`config.mk`:
```
export PLATFORM = asap7
export DESIGN_NAME = video_timing_gen
export DESIGN_NICKNAME = d
export VERILOG_FILES = /design/src/rtl/video_timing_gen.sv
export SDC_FILE = /design/constraint.sdc
export NUM_CORES = 1
export LEC_CHECK = 0
export BUFFER_PORTS_ARGS = -buffer_cell BUFx2_ASAP7_75t_R
export CAP_MARGIN = 5
export CORE_MARGIN = 2.5
export CORE_UTILIZATION = 58
export CORNER = WC
export DETAILED_ROUTE_END_ITERATION = 10
export HOLD_SLACK_MARGIN = 12.0
export PLACE_DENSITY = 0.85
export SLEW_MARGIN = 10
export SYNTH_ARGS = -nofsm -noshare
export SYNTH_HDL_FRONTEND = slang
export SYNTH_SLANG_ARGS = --single-unit
export TNS_END_PERCENT = 5
```
`constraint.sdc`:
```
# times in ps, capacitances in fF
create_clock -name clk -period 925 [get_ports clk]
set_input_delay 92.5 -clock clk [delete_from_list [all_inputs] [get_ports clk]]
set_output_delay 92.5 -clock clk [all_outputs]
set_load 10 [all_outputs]
```
`src/rtl/video_timing_gen.sv`:
```
// rtl/video_timing_gen.sv - Raster timing generator: pixel divider, h/v counters, sync/blank decode.
// Define VTIMING_IRQ_EN to build the vblank interrupt flop; otherwise vblk_irq is tied low.
module video_timing_gen #(
   parameter int PIX_DIV      = 2,
   parameter int H_TOTAL      = 384,
   parameter int H_ACTIVE     = 256,
   parameter int H_SYNC_START = 288,
   parameter int H_SYNC_LEN   = 32,
   parameter int V_TOTAL      = 264,
   parameter int V_ACTIVE     = 224,
   parameter int V_SYNC_START = 240,
   parameter int V_SYNC_LEN   = 8,
   parameter int HW           = 10,
   parameter int VW           = 9
) (
   input  logic          clk,
   input  logic          rst_n,
   input  logic          ena,
   input  logic          irq_ack,
   output logic          pixel_ce,
   output logic [HW-1:0] htiming,
   output logic [VW-1:0] vtiming,
   output logic          hsync,
   output logic          vsync,
   output logic          hblank,
   output logic          vblank,
   output logic          video_valid,
   output logic          frame_start,
   output logic          vblk_irq
);

   localparam int DW = (PIX_DIV > 1) ? $clog2(PIX_DIV) : 1;
   localparam logic [DW-1:0] DIV_LAST = DW'(PIX_DIV - 1);
   localparam logic [HW-1:0] H_LAST   = HW'(H_TOTAL - 1);
   localparam logic [VW-1:0] V_LAST   = VW'(V_TOTAL - 1);

   if (PIX_DIV < 1 || PIX_DIV > 16) begin : g_bad_div
      $error("video_timing_gen: PIX_DIV must be 1..16");
   end
   if (H_ACTIVE >= H_TOTAL || V_ACTIVE >= V_TOTAL) begin : g_bad_active
      $error("video_timing_gen: active region must be smaller than total");
   end
   if (H_SYNC_START + H_SYNC_LEN > H_TOTAL || V_SYNC_START + V_SYNC_LEN > V_TOTAL) begin : g_bad_sync
      $error("video_timing_gen: sync window exceeds total");
   end
   if (H_TOTAL > 2**HW || V_TOTAL > 2**VW) begin : g_bad_width
      $error("video_timing_gen: total does not fit counter width");
   end

   logic [DW-1:0] div_q, div_d;
   logic [HW-1:0] h_q, h_d;
   logic [VW-1:0] v_q, v_d;
   logic          fs_q, fs_d;
   logic          running_q;
   logic          pix_tick;
   logic          h_wrap;
   logic          v_wrap;

   always_comb begin
      pix_tick = ena && (div_q == DIV_LAST);
      h_wrap   = (h_q == H_LAST);
      v_wrap   = (v_q == V_LAST);
      div_d    = div_q;
      h_d      = h_q;
      v_d      = v_q;
      fs_d     = 1'b0;
      if (ena) begin
         div_d = (div_q == DIV_LAST) ? '0 : div_q + DW'(1);
      end
      if (pix_tick) begin
         if (h_wrap) begin
            h_d  = '0;
            v_d  = v_wrap ? '0 : v_q + VW'(1);
            fs_d = v_wrap;
         end else begin
            h_d = h_q + HW'(1);
         end
      end
   end

   always_ff @(posedge clk or posedge rst_n) begin
      if (rst_n) begin
         div_q     <= '0;
         h_q       <= '0;
         v_q       <= '0;
         fs_q      <= 1'b0;
         running_q <= 1'b0;
      end else begin
         div_q     <= div_d;
         h_q       <= h_d;
         v_q       <= v_d;
         fs_q      <= fs_d;
         running_q <= 1'b1;
      end
   end

   // Reset gates the strobe so PIX_DIV=1 cannot leak ena through while held.
   assign pixel_ce    = pix_tick & ~rst_n;
   assign htiming     = h_q;
   assign vtiming     = v_q;
   assign hblank      = int'(h_q) >= H_ACTIVE;
   assign vblank      = int'(v_q) >= V_ACTIVE;
   assign hsync       = !(int'(h_q) >= H_SYNC_START && int'(h_q) < H_SYNC_START + H_SYNC_LEN);
   assign vsync       = !(int'(v_q) >= V_SYNC_START && int'(v_q) < V_SYNC_START + V_SYNC_LEN);
   assign video_valid = running_q & ~hblank & ~vblank;
   assign frame_start = fs_q & ena;

`ifdef VTIMING_IRQ_EN
   logic irq_q, irq_d;

   always_comb begin
      irq_d = irq_q;
      if (irq_ack) begin
         irq_d = 1'b0;
      end
      // Set beats a same-cycle acknowledge so a fresh vblank is never lost.
      if (pix_tick && h_wrap && int'(v_q) == V_ACTIVE - 1) begin
         irq_d = 1'b1;
      end
   end

   always_ff @(posedge clk or posedge rst_n) begin
      if (rst_n) begin
         irq_q <= 1'b0;
      end else begin
         irq_q <= irq_d;
      end
   end

   assign vblk_irq = irq_q;
`else
   logic unused_irq_ack;
   assign unused_irq_ack = irq_ack;
   assign vblk_irq       = 1'b0;
`endif

endmodule

```
==> results.ini, run 1 <==
[finish]
syn_to_final_growth_pct = 21.31
layout.nets = 175
antenna_cells = 0
drive_above_1_share_pct = 31.95

[synth]
ys_warn_count = 1
postSynthAreaPerCell_um2 = 0.1459
yosysUniqueCellTypes = 28
syn_inst = 121
seq_area_frac_synth_pct = 47.23
synth-seq-cells = 22
mappedNetlistArea_um2 = 17.66

[floorplan]
die_h_um = 10.52
die_area_um2 = 110.6
core_area_um2 = 27.98
start_util_pct = 63.10
row_count = 19
ios = 31
fp.dieW_um = 10.52

[critical_path]
reg2reg_from = div_q
reg2reg_depth = 4
path_class = flop to output pin
end_kind = output pin
path_max_fanout = 7
required_ps = 833
worstReg2RegEnd = htiming[9]
crit_path_start = htiming[7]
rrSetupSlack_ps = 468
worstPathArrival_ps = 400
worstSetupEndpoint = hsync
critPathLaunchType = flop

[drt]
firstDrtPassIters = 3
ant_nets = 0
vias = 1217
wl_per_cell_um = 1.652
first_iter_violations = 35
viasPerCell = 5.879
wl_m3_um = 174
drt_wl_total_um = 342
wl_m2_um = 101
m4WireLength_um = 50
drcViolationCount = 0

[timing]
fin_crit_sh_pct = 53.26
worst_pin_slew_ps = 149.3
finalSetupViolations = 0
max_freq_mhz = 2030
hold_violations = 0
relSlewSlack_pct = 53.35
whs_ps = 64.57
skew_ps = 7.703
drv_slew = 0
grt_setup_unrepaired = false
final.setup.tns_ps = 0
min_period_ps = 492.7

[clock_tree]
cts_tree = built
hold_buffers = 0
cts_made_buffers = 3
cts_buffer_depth = 2
postCtsSetupBuffers = 0
cts_root_buf = BUFx2
cts_resized = 0
clk_latency_ps = 70
clkTransAtPathRegs_ps = 55
htree_levels = 1
cts_sinks = 22

[global_route]
grt_pass1_wl_um = 531
track_usage_pct = 3.734
grt_overflow = 0
grt_max_degree = 24
grt_pass1_vias = 1128

[worst_hold_path]
hold_depth = 2
hold_class = input port to flop

[placed_design]
dp_hpwl_um = 282.6
place_congestion = 0.4946
port_buffers = 28

[power_and_ir_drop]
power_density_nw_per_um2 = 5443
irDropWorstVdd_mv = 3.667
leakage_uw = 0.1837

[status]
status = complete, no violations

[flow_run]
max_cap_viol_count = 0

==> worst min path at each step <==
stage,start,end,slack (ps)
floorplan,vtiming[3],vtiming[3],87
detailed placement,vtiming[3],vtiming[3],95
CTS,ena,div_q,64
finish,ena,div_q,65
global route,ena,div_q,62
global placement,vtiming[3],vtiming[3],93
==> cells by family (layout without fill, tap and decap cells) <==
| logic type | count (synthesis) | after routing | share of synthesized area [%] |
|---|---|---|---|
| other | 2 | 24 | 0.4955 |
| AND/OR/NAND/NOR | 45 | 45 | 25.43 |
| XOR/XNOR | 10 | 10 | 9.249 |
| flip-flops | 22 | 22 | 47.23 |
| buffers and inverters | 30 | 56 | 9.579 |
| AO/OA/AOI/OAI | 12 | 12 | 8.010 |
==> power by group <==
group          internal [uW]  switching, uW
logic                   21.4           46.3
clock network           2.64           6.14
registers               31.2           8.70
total                   55.3           61.1
==> critical path, stage by stage (launching register included) <==
cell	delay [ps]
DFFASRHQNx1	137
INVx1	34
OR3x1	55
OR3x1	47
BUFx2	56
==> Yosys cell counts, drive strengths merged <==
library cell	instances	area share, %
OR5	2	1.4
AO21	3	1.5
DFFASRHQN	22	47
AND5	3	2.0
AND2	3	1.5
AOI211	1	0.99
INV	24	5.9
OR4	7	4.3
NOR2	5	2.5
OR3	11	5.5
OA31	1	1.2
NAND2	3	1.5
OA21	4	2.3
TIEHI	1	0.25
TIELO	1	0.25
AND3	4	2.0
NOR3	3	2.7
OAI21	3	2.0
OR2	2	0.99
BUF	6	3.6
AND4	2	1.2
XNOR2	10	9.2
==> through the flow <==
step	utilization, %	worst slack (ps)	cells	total power, uW	cell area [um^2]
final	76.55	432.3	207	116.6	21.42
after global routing	76.55	420.2	207	120.5	21.42
after CTS	76.55	432.8	207	117.2	21.42
after detailed placement	75.77	473.6	204	109.0	21.20
after global placement	75.77	476.6	204	107.9	21.20
after floorplan	-	484.4	143	98.37	18.62
==> sequential cells by signal (all words and copies together), names as in the netlist <==
register   count
div_q          1
vtiming        9
running_q      1
fs_q           1
htiming       10
==> cell usage in the layout (no fill, tap or decap), types with 4 or more instances in the layout <==
master        n
INVx1        24
XNOR2x2       8
BUFx2        32
OR3x1        11
TIEHIx1      23
OR4x1         4
DFFASRHQNx1  22
NOR2x1        5
OA21x2        4
AND3x1        4
==> layer usage <==
| layer | GRT usage, % | share of wire (%) | vias to the layer above |
|---|---|---|---|
| M7 | 0 | 0 | - |
| M6 | 0 | 0 | 0 |
| M5 | 1.285 | 4.4 | 0 |
| M4 | 2.471 | 15 | 21 |
| M3 | 7.627 | 51 | 98 |
| M2 | 6.841 | 30 | 633 |
| M1 | - | - | 465 |
==> final cells by class <==
| type | instances | area, um^2 |
|---|---|---|
| sequential | 22 | 8.340 |
| clock buffer | 3 | 0.2187 |
| fill | 139 | 6.561 |
| inverter | 24 | 1.050 |
| tap | 38 | 1.108 |
| tie | 24 | 1.050 |
| multi-input combinational | 67 | 7.538 |
| timing repair buffer | 29 | 2.114 |
(Power assumes the default switching activity.)
==> run 2, diff against run 1 <==
--- a/config.mk
+++ b/config.mk
@@ -8,11 +8,11 @@
 export BUFFER_PORTS_ARGS = -buffer_cell BUFx2_ASAP7_75t_R
 export CAP_MARGIN = 5
 export CORE_MARGIN = 2.5
-export CORE_UTILIZATION = 58
+export CORE_UTILIZATION = 54
 export CORNER = WC
 export DETAILED_ROUTE_END_ITERATION = 10
 export HOLD_SLACK_MARGIN = 12.0
-export PLACE_DENSITY = 0.85
+export PLACE_DENSITY = 0.8
 export SLEW_MARGIN = 10
 export SYNTH_ARGS = -nofsm -noshare
 export SYNTH_HDL_FRONTEND = slang
==> constraint.sdc (replaced) <==
# times in ps, capacitances in fF
create_clock -name clk -period 470 [get_ports clk]
set_input_delay 47 -clock clk [delete_from_list [all_inputs] [get_ports clk]]
set_output_delay 47 -clock clk [all_outputs]
set_load 10 [all_outputs]
==> run 2 against run 1 <==
First-iteration DRC count up 8.6%. Highest routed layer unchanged. Sequential share of layout area down 0.80 points. Final cell count grew 2.9%. Setup slack got worse by 410 ps. Final area grew 2.1%.
==> results.ini, run 2 (synthesis gave the netlist of run 1 again) <==
[drt]
wl_m3_um = 166
vias = 1240
m4WireLength_um = 51
viasPerCell = 5.822
firstDrtPassIters = 2
first_iter_violations = 38
wl_m2_um = 115
ant_nets = 0
drcViolationCount = 0
wl_per_cell_um = 1.643
drt_wl_total_um = 350

[placed_design]
place_congestion = 0.4894
port_buffers = 28
pre_cts_ws_ps = 44.11
dp_hpwl_um = 286.5

[finish]
antenna_cells = 0
largest_reg_flops = 10
syn_to_final_growth_pct = 23.87
drive_above_1_share_pct = 33.53
final_cell_mix = BUFx2, INVx1, TIEHIx1
final_common_cell = BUFx2
layout.nets = 178

[floorplan]
ios = 31
die_h_um = 10.72
core_area_um2 = 30.62
start_util_pct = 57.67
die_area_um2 = 114.9
row_count = 20
fp.dieW_um = 10.72

[clock_tree]
cts_sinks = 22
htree_levels = 1
hold_buffers = 0
postCtsSetupBuffers = 0
cts_tree = built
cts_resized = 0
cts_made_buffers = 3
clkTransAtPathRegs_ps = 57
cts_buffer_depth = 2
clk_latency_ps = 71
cts_root_buf = BUFx2

[critical_path]
worstReg2RegEnd = htiming[9]
path_class = flop to output pin
reg2reg_depth = 4
crit_path_start = htiming[7]
rrSetupSlack_ps = 32
reg2reg_from = htiming[0]
required_ps = 423
worstPathArrival_ps = 402
worstSetupEndpoint = hsync
critPathLaunchType = flop
end_kind = output pin
path_max_fanout = 6

[timing]
setup_slack_ps = 21.06
worst_pin_slew_ps = 142.7
max_freq_mhz = 2227
drv_slew = 0
min_period_ps = 448.9
skew_ps = 7.612
grt_setup_unrepaired = false
final.setup.tns_ps = 0
hold_violations = 0
relSlewSlack_pct = 55.41
finalSetupViolations = 0
fin_crit_sh_pct = 95.52

[worst_hold_path]
hold_depth = 2
hold_class = input port to flop

[power_and_ir_drop]
irDropWorstVdd_mv = 7.682
power_density_nw_per_um2 = 10820
leakage_uw = 0.1910
intPower_uw = 115.4
power_frac_seq_pct = 32.8
power_switching_uw = 121.0
switching_share_pct = 51.13
clockPowerShare_pct = 9.9
p_comb_share_pct = 57.3

[global_route]
grt_overflow = 0
grt_pass1_wl_um = 543
track_usage_pct = 3.718
grt_max_degree = 23
grt_pass1_vias = 1136

[status]
status = complete, no violations

[flow_run]
max_cap_viol_count = 0

[run 2: cell count changes in the layout (fill, tap and decap cells not counted), sizes merged]
| cell | previous run | this run |
|---|---|---|
| BUF | 32 | 36 |
[run 2: final cells by class]
class / instances / area [um^2]
clock buffer: 4 / 0.3937
fill: 188 / 8.748
inverter: 24 / 1.050
multi-input combinational: 67 / 7.538
sequential: 22 / 8.340
tap: 40 / 1.166
tie: 24 / 1.050
timing repair buffer: 32 / 2.333
[run 2: power by group through the flow]
stage	clock, uW	sequential, uW	combinational [uW]
3_5_place_dp	0	79.0	136
3_3_place_gp	0	78.5	136
6_report	23.3	77.6	136
4_1_cts	23.9	77.6	137
5_1_grt	24.7	79.1	141
2_1_floorplan	0	75.2	118
[run 2: metrics by stage]
stage	instances	hold WS, ps	power [uW]	utilization, %	area [um^2]
after floorplan	143	66.43	193.4	-	18.62
final	213	15.72	236.6	71.43	21.87
after detailed placement	209	93.81	215.5	70.14	21.48
after global placement	209	93.50	214.1	70.14	21.48
after global routing	213	12.27	244.9	71.43	21.87
after CTS	213	13.12	238.5	71.43	21.87
[run 2: worst min-delay path by stage]
stage,from,endpoint,slack (ps)
floorplan,ena,div_q,66
global placement,vtiming[3],vtiming[3],93
detailed placement,vtiming[3],vtiming[3],94
CTS,ena,div_q,13
global route,ena,div_q,12
finish,ena,div_q,16
[run 2: worst max-delay path, cell delays in order (launching register included)]
cell	delay, ps
DFFASRHQNx1	104
BUFx2	50
INVx1	21
OR3x1	52
OR3x1	47
BUFx2	55
[run 2: layer usage]
metal | GRT usage, % | up-vias | share of wire, %
M7 | 0 | - | 0
M6 | 0 | 0 | 0
M5 | 1.047 | 0 | 4.3
M4 | 2.641 | 20 | 15
M3 | 7.198 | 79 | 47
M2 | 7.322 | 670 | 33
M1 | - | 471 | -
==> run 3, diff against run 2 <==
--- a/config.mk
+++ b/config.mk
@@ -13,6 +13,7 @@
 export DETAILED_ROUTE_END_ITERATION = 10
 export HOLD_SLACK_MARGIN = 12.0
 export PLACE_DENSITY = 0.8
+export REMOVE_ABC_BUFFERS = 1
 export SLEW_MARGIN = 10
 export SYNTH_ARGS = -nofsm -noshare
 export SYNTH_HDL_FRONTEND = slang
==> run 3 against run 2 <==
Routed wire length decreased by 2.3%. Global-route usage shrank 0.063 points. Clock-buffer cell count decreased by 1. Setup slack better by 1.1 ps. Largest power group unchanged. Non-clock buffer count unchanged. Hold slack improved by 13 ps. Die area stayed put. Final cell count unchanged. Highest routed layer unchanged.
==> results.ini, run 3 (synthesis gave the netlist of run 1 again) <==
[status]
status = complete, no violations

[clock_tree]
cts_root_buf = BUFx2
cts_buffer_depth = 2
clk_latency_ps = 72
cts_tree = built
cts_resized = 0
htree_levels = 1
cts_sinks = 22
cts_made_buffers = 3
clkTransAtPathRegs_ps = 61

[floorplan]
ios = 31
fp.dieW_um = 10.72
die_area_um2 = 114.9
start_util_pct = 57.67
die_h_um = 10.72
core_area_um2 = 30.62
row_count = 20

[worst_hold_path]
hold_class = input port to asynchronous set/reset pin

[drt]
ant_nets = 0
firstDrtPassIters = 3
wl_per_cell_um = 1.606
viasPerCell = 5.690
vias = 1212
first_iter_violations = 24
drcViolationCount = 0
drt_wl_total_um = 342

[finish]
fin_area_um2 = 21.77
final_common_cell = BUFx2
largest_reg_flops = 10
finish.utilization_pct = 71.10
antenna_cells = 0
syn_to_final_growth_pct = 23.29
final_cell_mix = BUFx2, INVx1, TIEHIx1
layout.nets = 178
drive_above_1_share_pct = 33.53

[timing]
hold_violations = 0
worst_pin_slew_ps = 144.8
drv_slew = 0
grt_setup_unrepaired = false
skew_ps = 7.895
max_freq_mhz = 2233
min_period_ps = 447.9
final.setup.tns_ps = 0
finalSetupViolations = 0
relSlewSlack_pct = 54.76
fin_crit_sh_pct = 95.29
whs_ps = 28.26

[global_route]
grt_pass1_vias = 1166
use_m2_pct = 7.373
use_m3_pct = 6.796
grt_pass1_wl_um = 539
grt_max_degree = 23
grt_overflow = 0
track_usage_pct = 3.655
m4_usage_pct = 2.498
top_usage_layer = M2

[critical_path]
path_class = flop to flop
slowest_stage = OR5x2
worstPathArrival_ps = 494
crit_chain = OR2x2 -> OR5x2 -> OR4x2 -> XNOR2x2
worstSetupPathDepth = 4
slowest_delay_ps = 128
end_kind = flop
required_ps = 516
path_max_fanout = 14
path_delay_family = simple AND/OR/NAND/NOR gates
reg2reg_depth = 4
path_buf_inv = 0
critPathLaunchType = flop

[placed_design]
place_congestion = 0.4877
dp_hpwl_um = 281.1
place_area_um2 = 21.40
port_buffers = 28

[power_and_ir_drop]
power_density_nw_per_um2 = 10700
power_uw = 232.9
irDropWorstVdd_mv = 8.846
leakage_uw = 0.1882

[flow_run]
max_cap_viol_count = 0

[run 3: worst reg2reg max path: stages (launching register included)]
cell and delay, ps:
DFFASRHQNx1 116, OR2x2 48, OR5x2 128, OR4x2 84, XNOR2x2 45
[run 3: where the power goes]
part           total [uW]  internal (uW)  switching (uW)
clock                19.4           5.93            13.5
combinational         136           43.1            92.6
sequential           77.6           61.4            16.1
total                 233            110             122
[run 3: through the flow]
stage                     setup slack (ps)  std cells
after global routing                 11.43        213
after detailed placement             34.68        208
final                                22.13        213
after floorplan                      35.59        137
after CTS                            21.37        212
after global placement               36.80        208
[run 3: timing repair]
item	CTS	global route
endpoints found under the hold margin	0	1
setup buffers	0	0
hold buffers	0	1
[run 3: final cells by class]
class                           instances  area [um^2]
Tap cell                               40        1.166
Fill cell                             170        8.850
Sequential cell                        22        8.340
Multi-Input combinational cell         67        7.538
Clock inverter                          1      0.07290
Timing Repair Buffer                   32        2.333
Tie cell                               24        1.050
Inverter                               24        1.050
Clock buffer                            3       0.2187
[run 3: layer usage]
| metal | wire length (um) | up-vias | part of all wire, % |
|---|---|---|---|
| M1 | - | 472 | - |
| M2 | 120 | 655 | 35 |
| M7 | 0 | - | 0 |
| M5 | 15 | 0 | 4.4 |
| M3 | 165 | 65 | 48 |
| M4 | 40 | 20 | 12 |
| M6 | 0 | 0 | 0 |
[run 3: final timing paths]
check | from | end | slack (ps)
worst min register to register | vtiming[3] | vtiming[3] | 91
max in group asynchronous | rst_n | vtiming[3] | 396
worst max register to register | htiming[0] | htiming[9] | 22
worst min-delay path | rst_n | htiming[2] | 28
min in group clk | ena | div_q | 38
worst max-delay path | htiming[0] | htiming[9] | 22
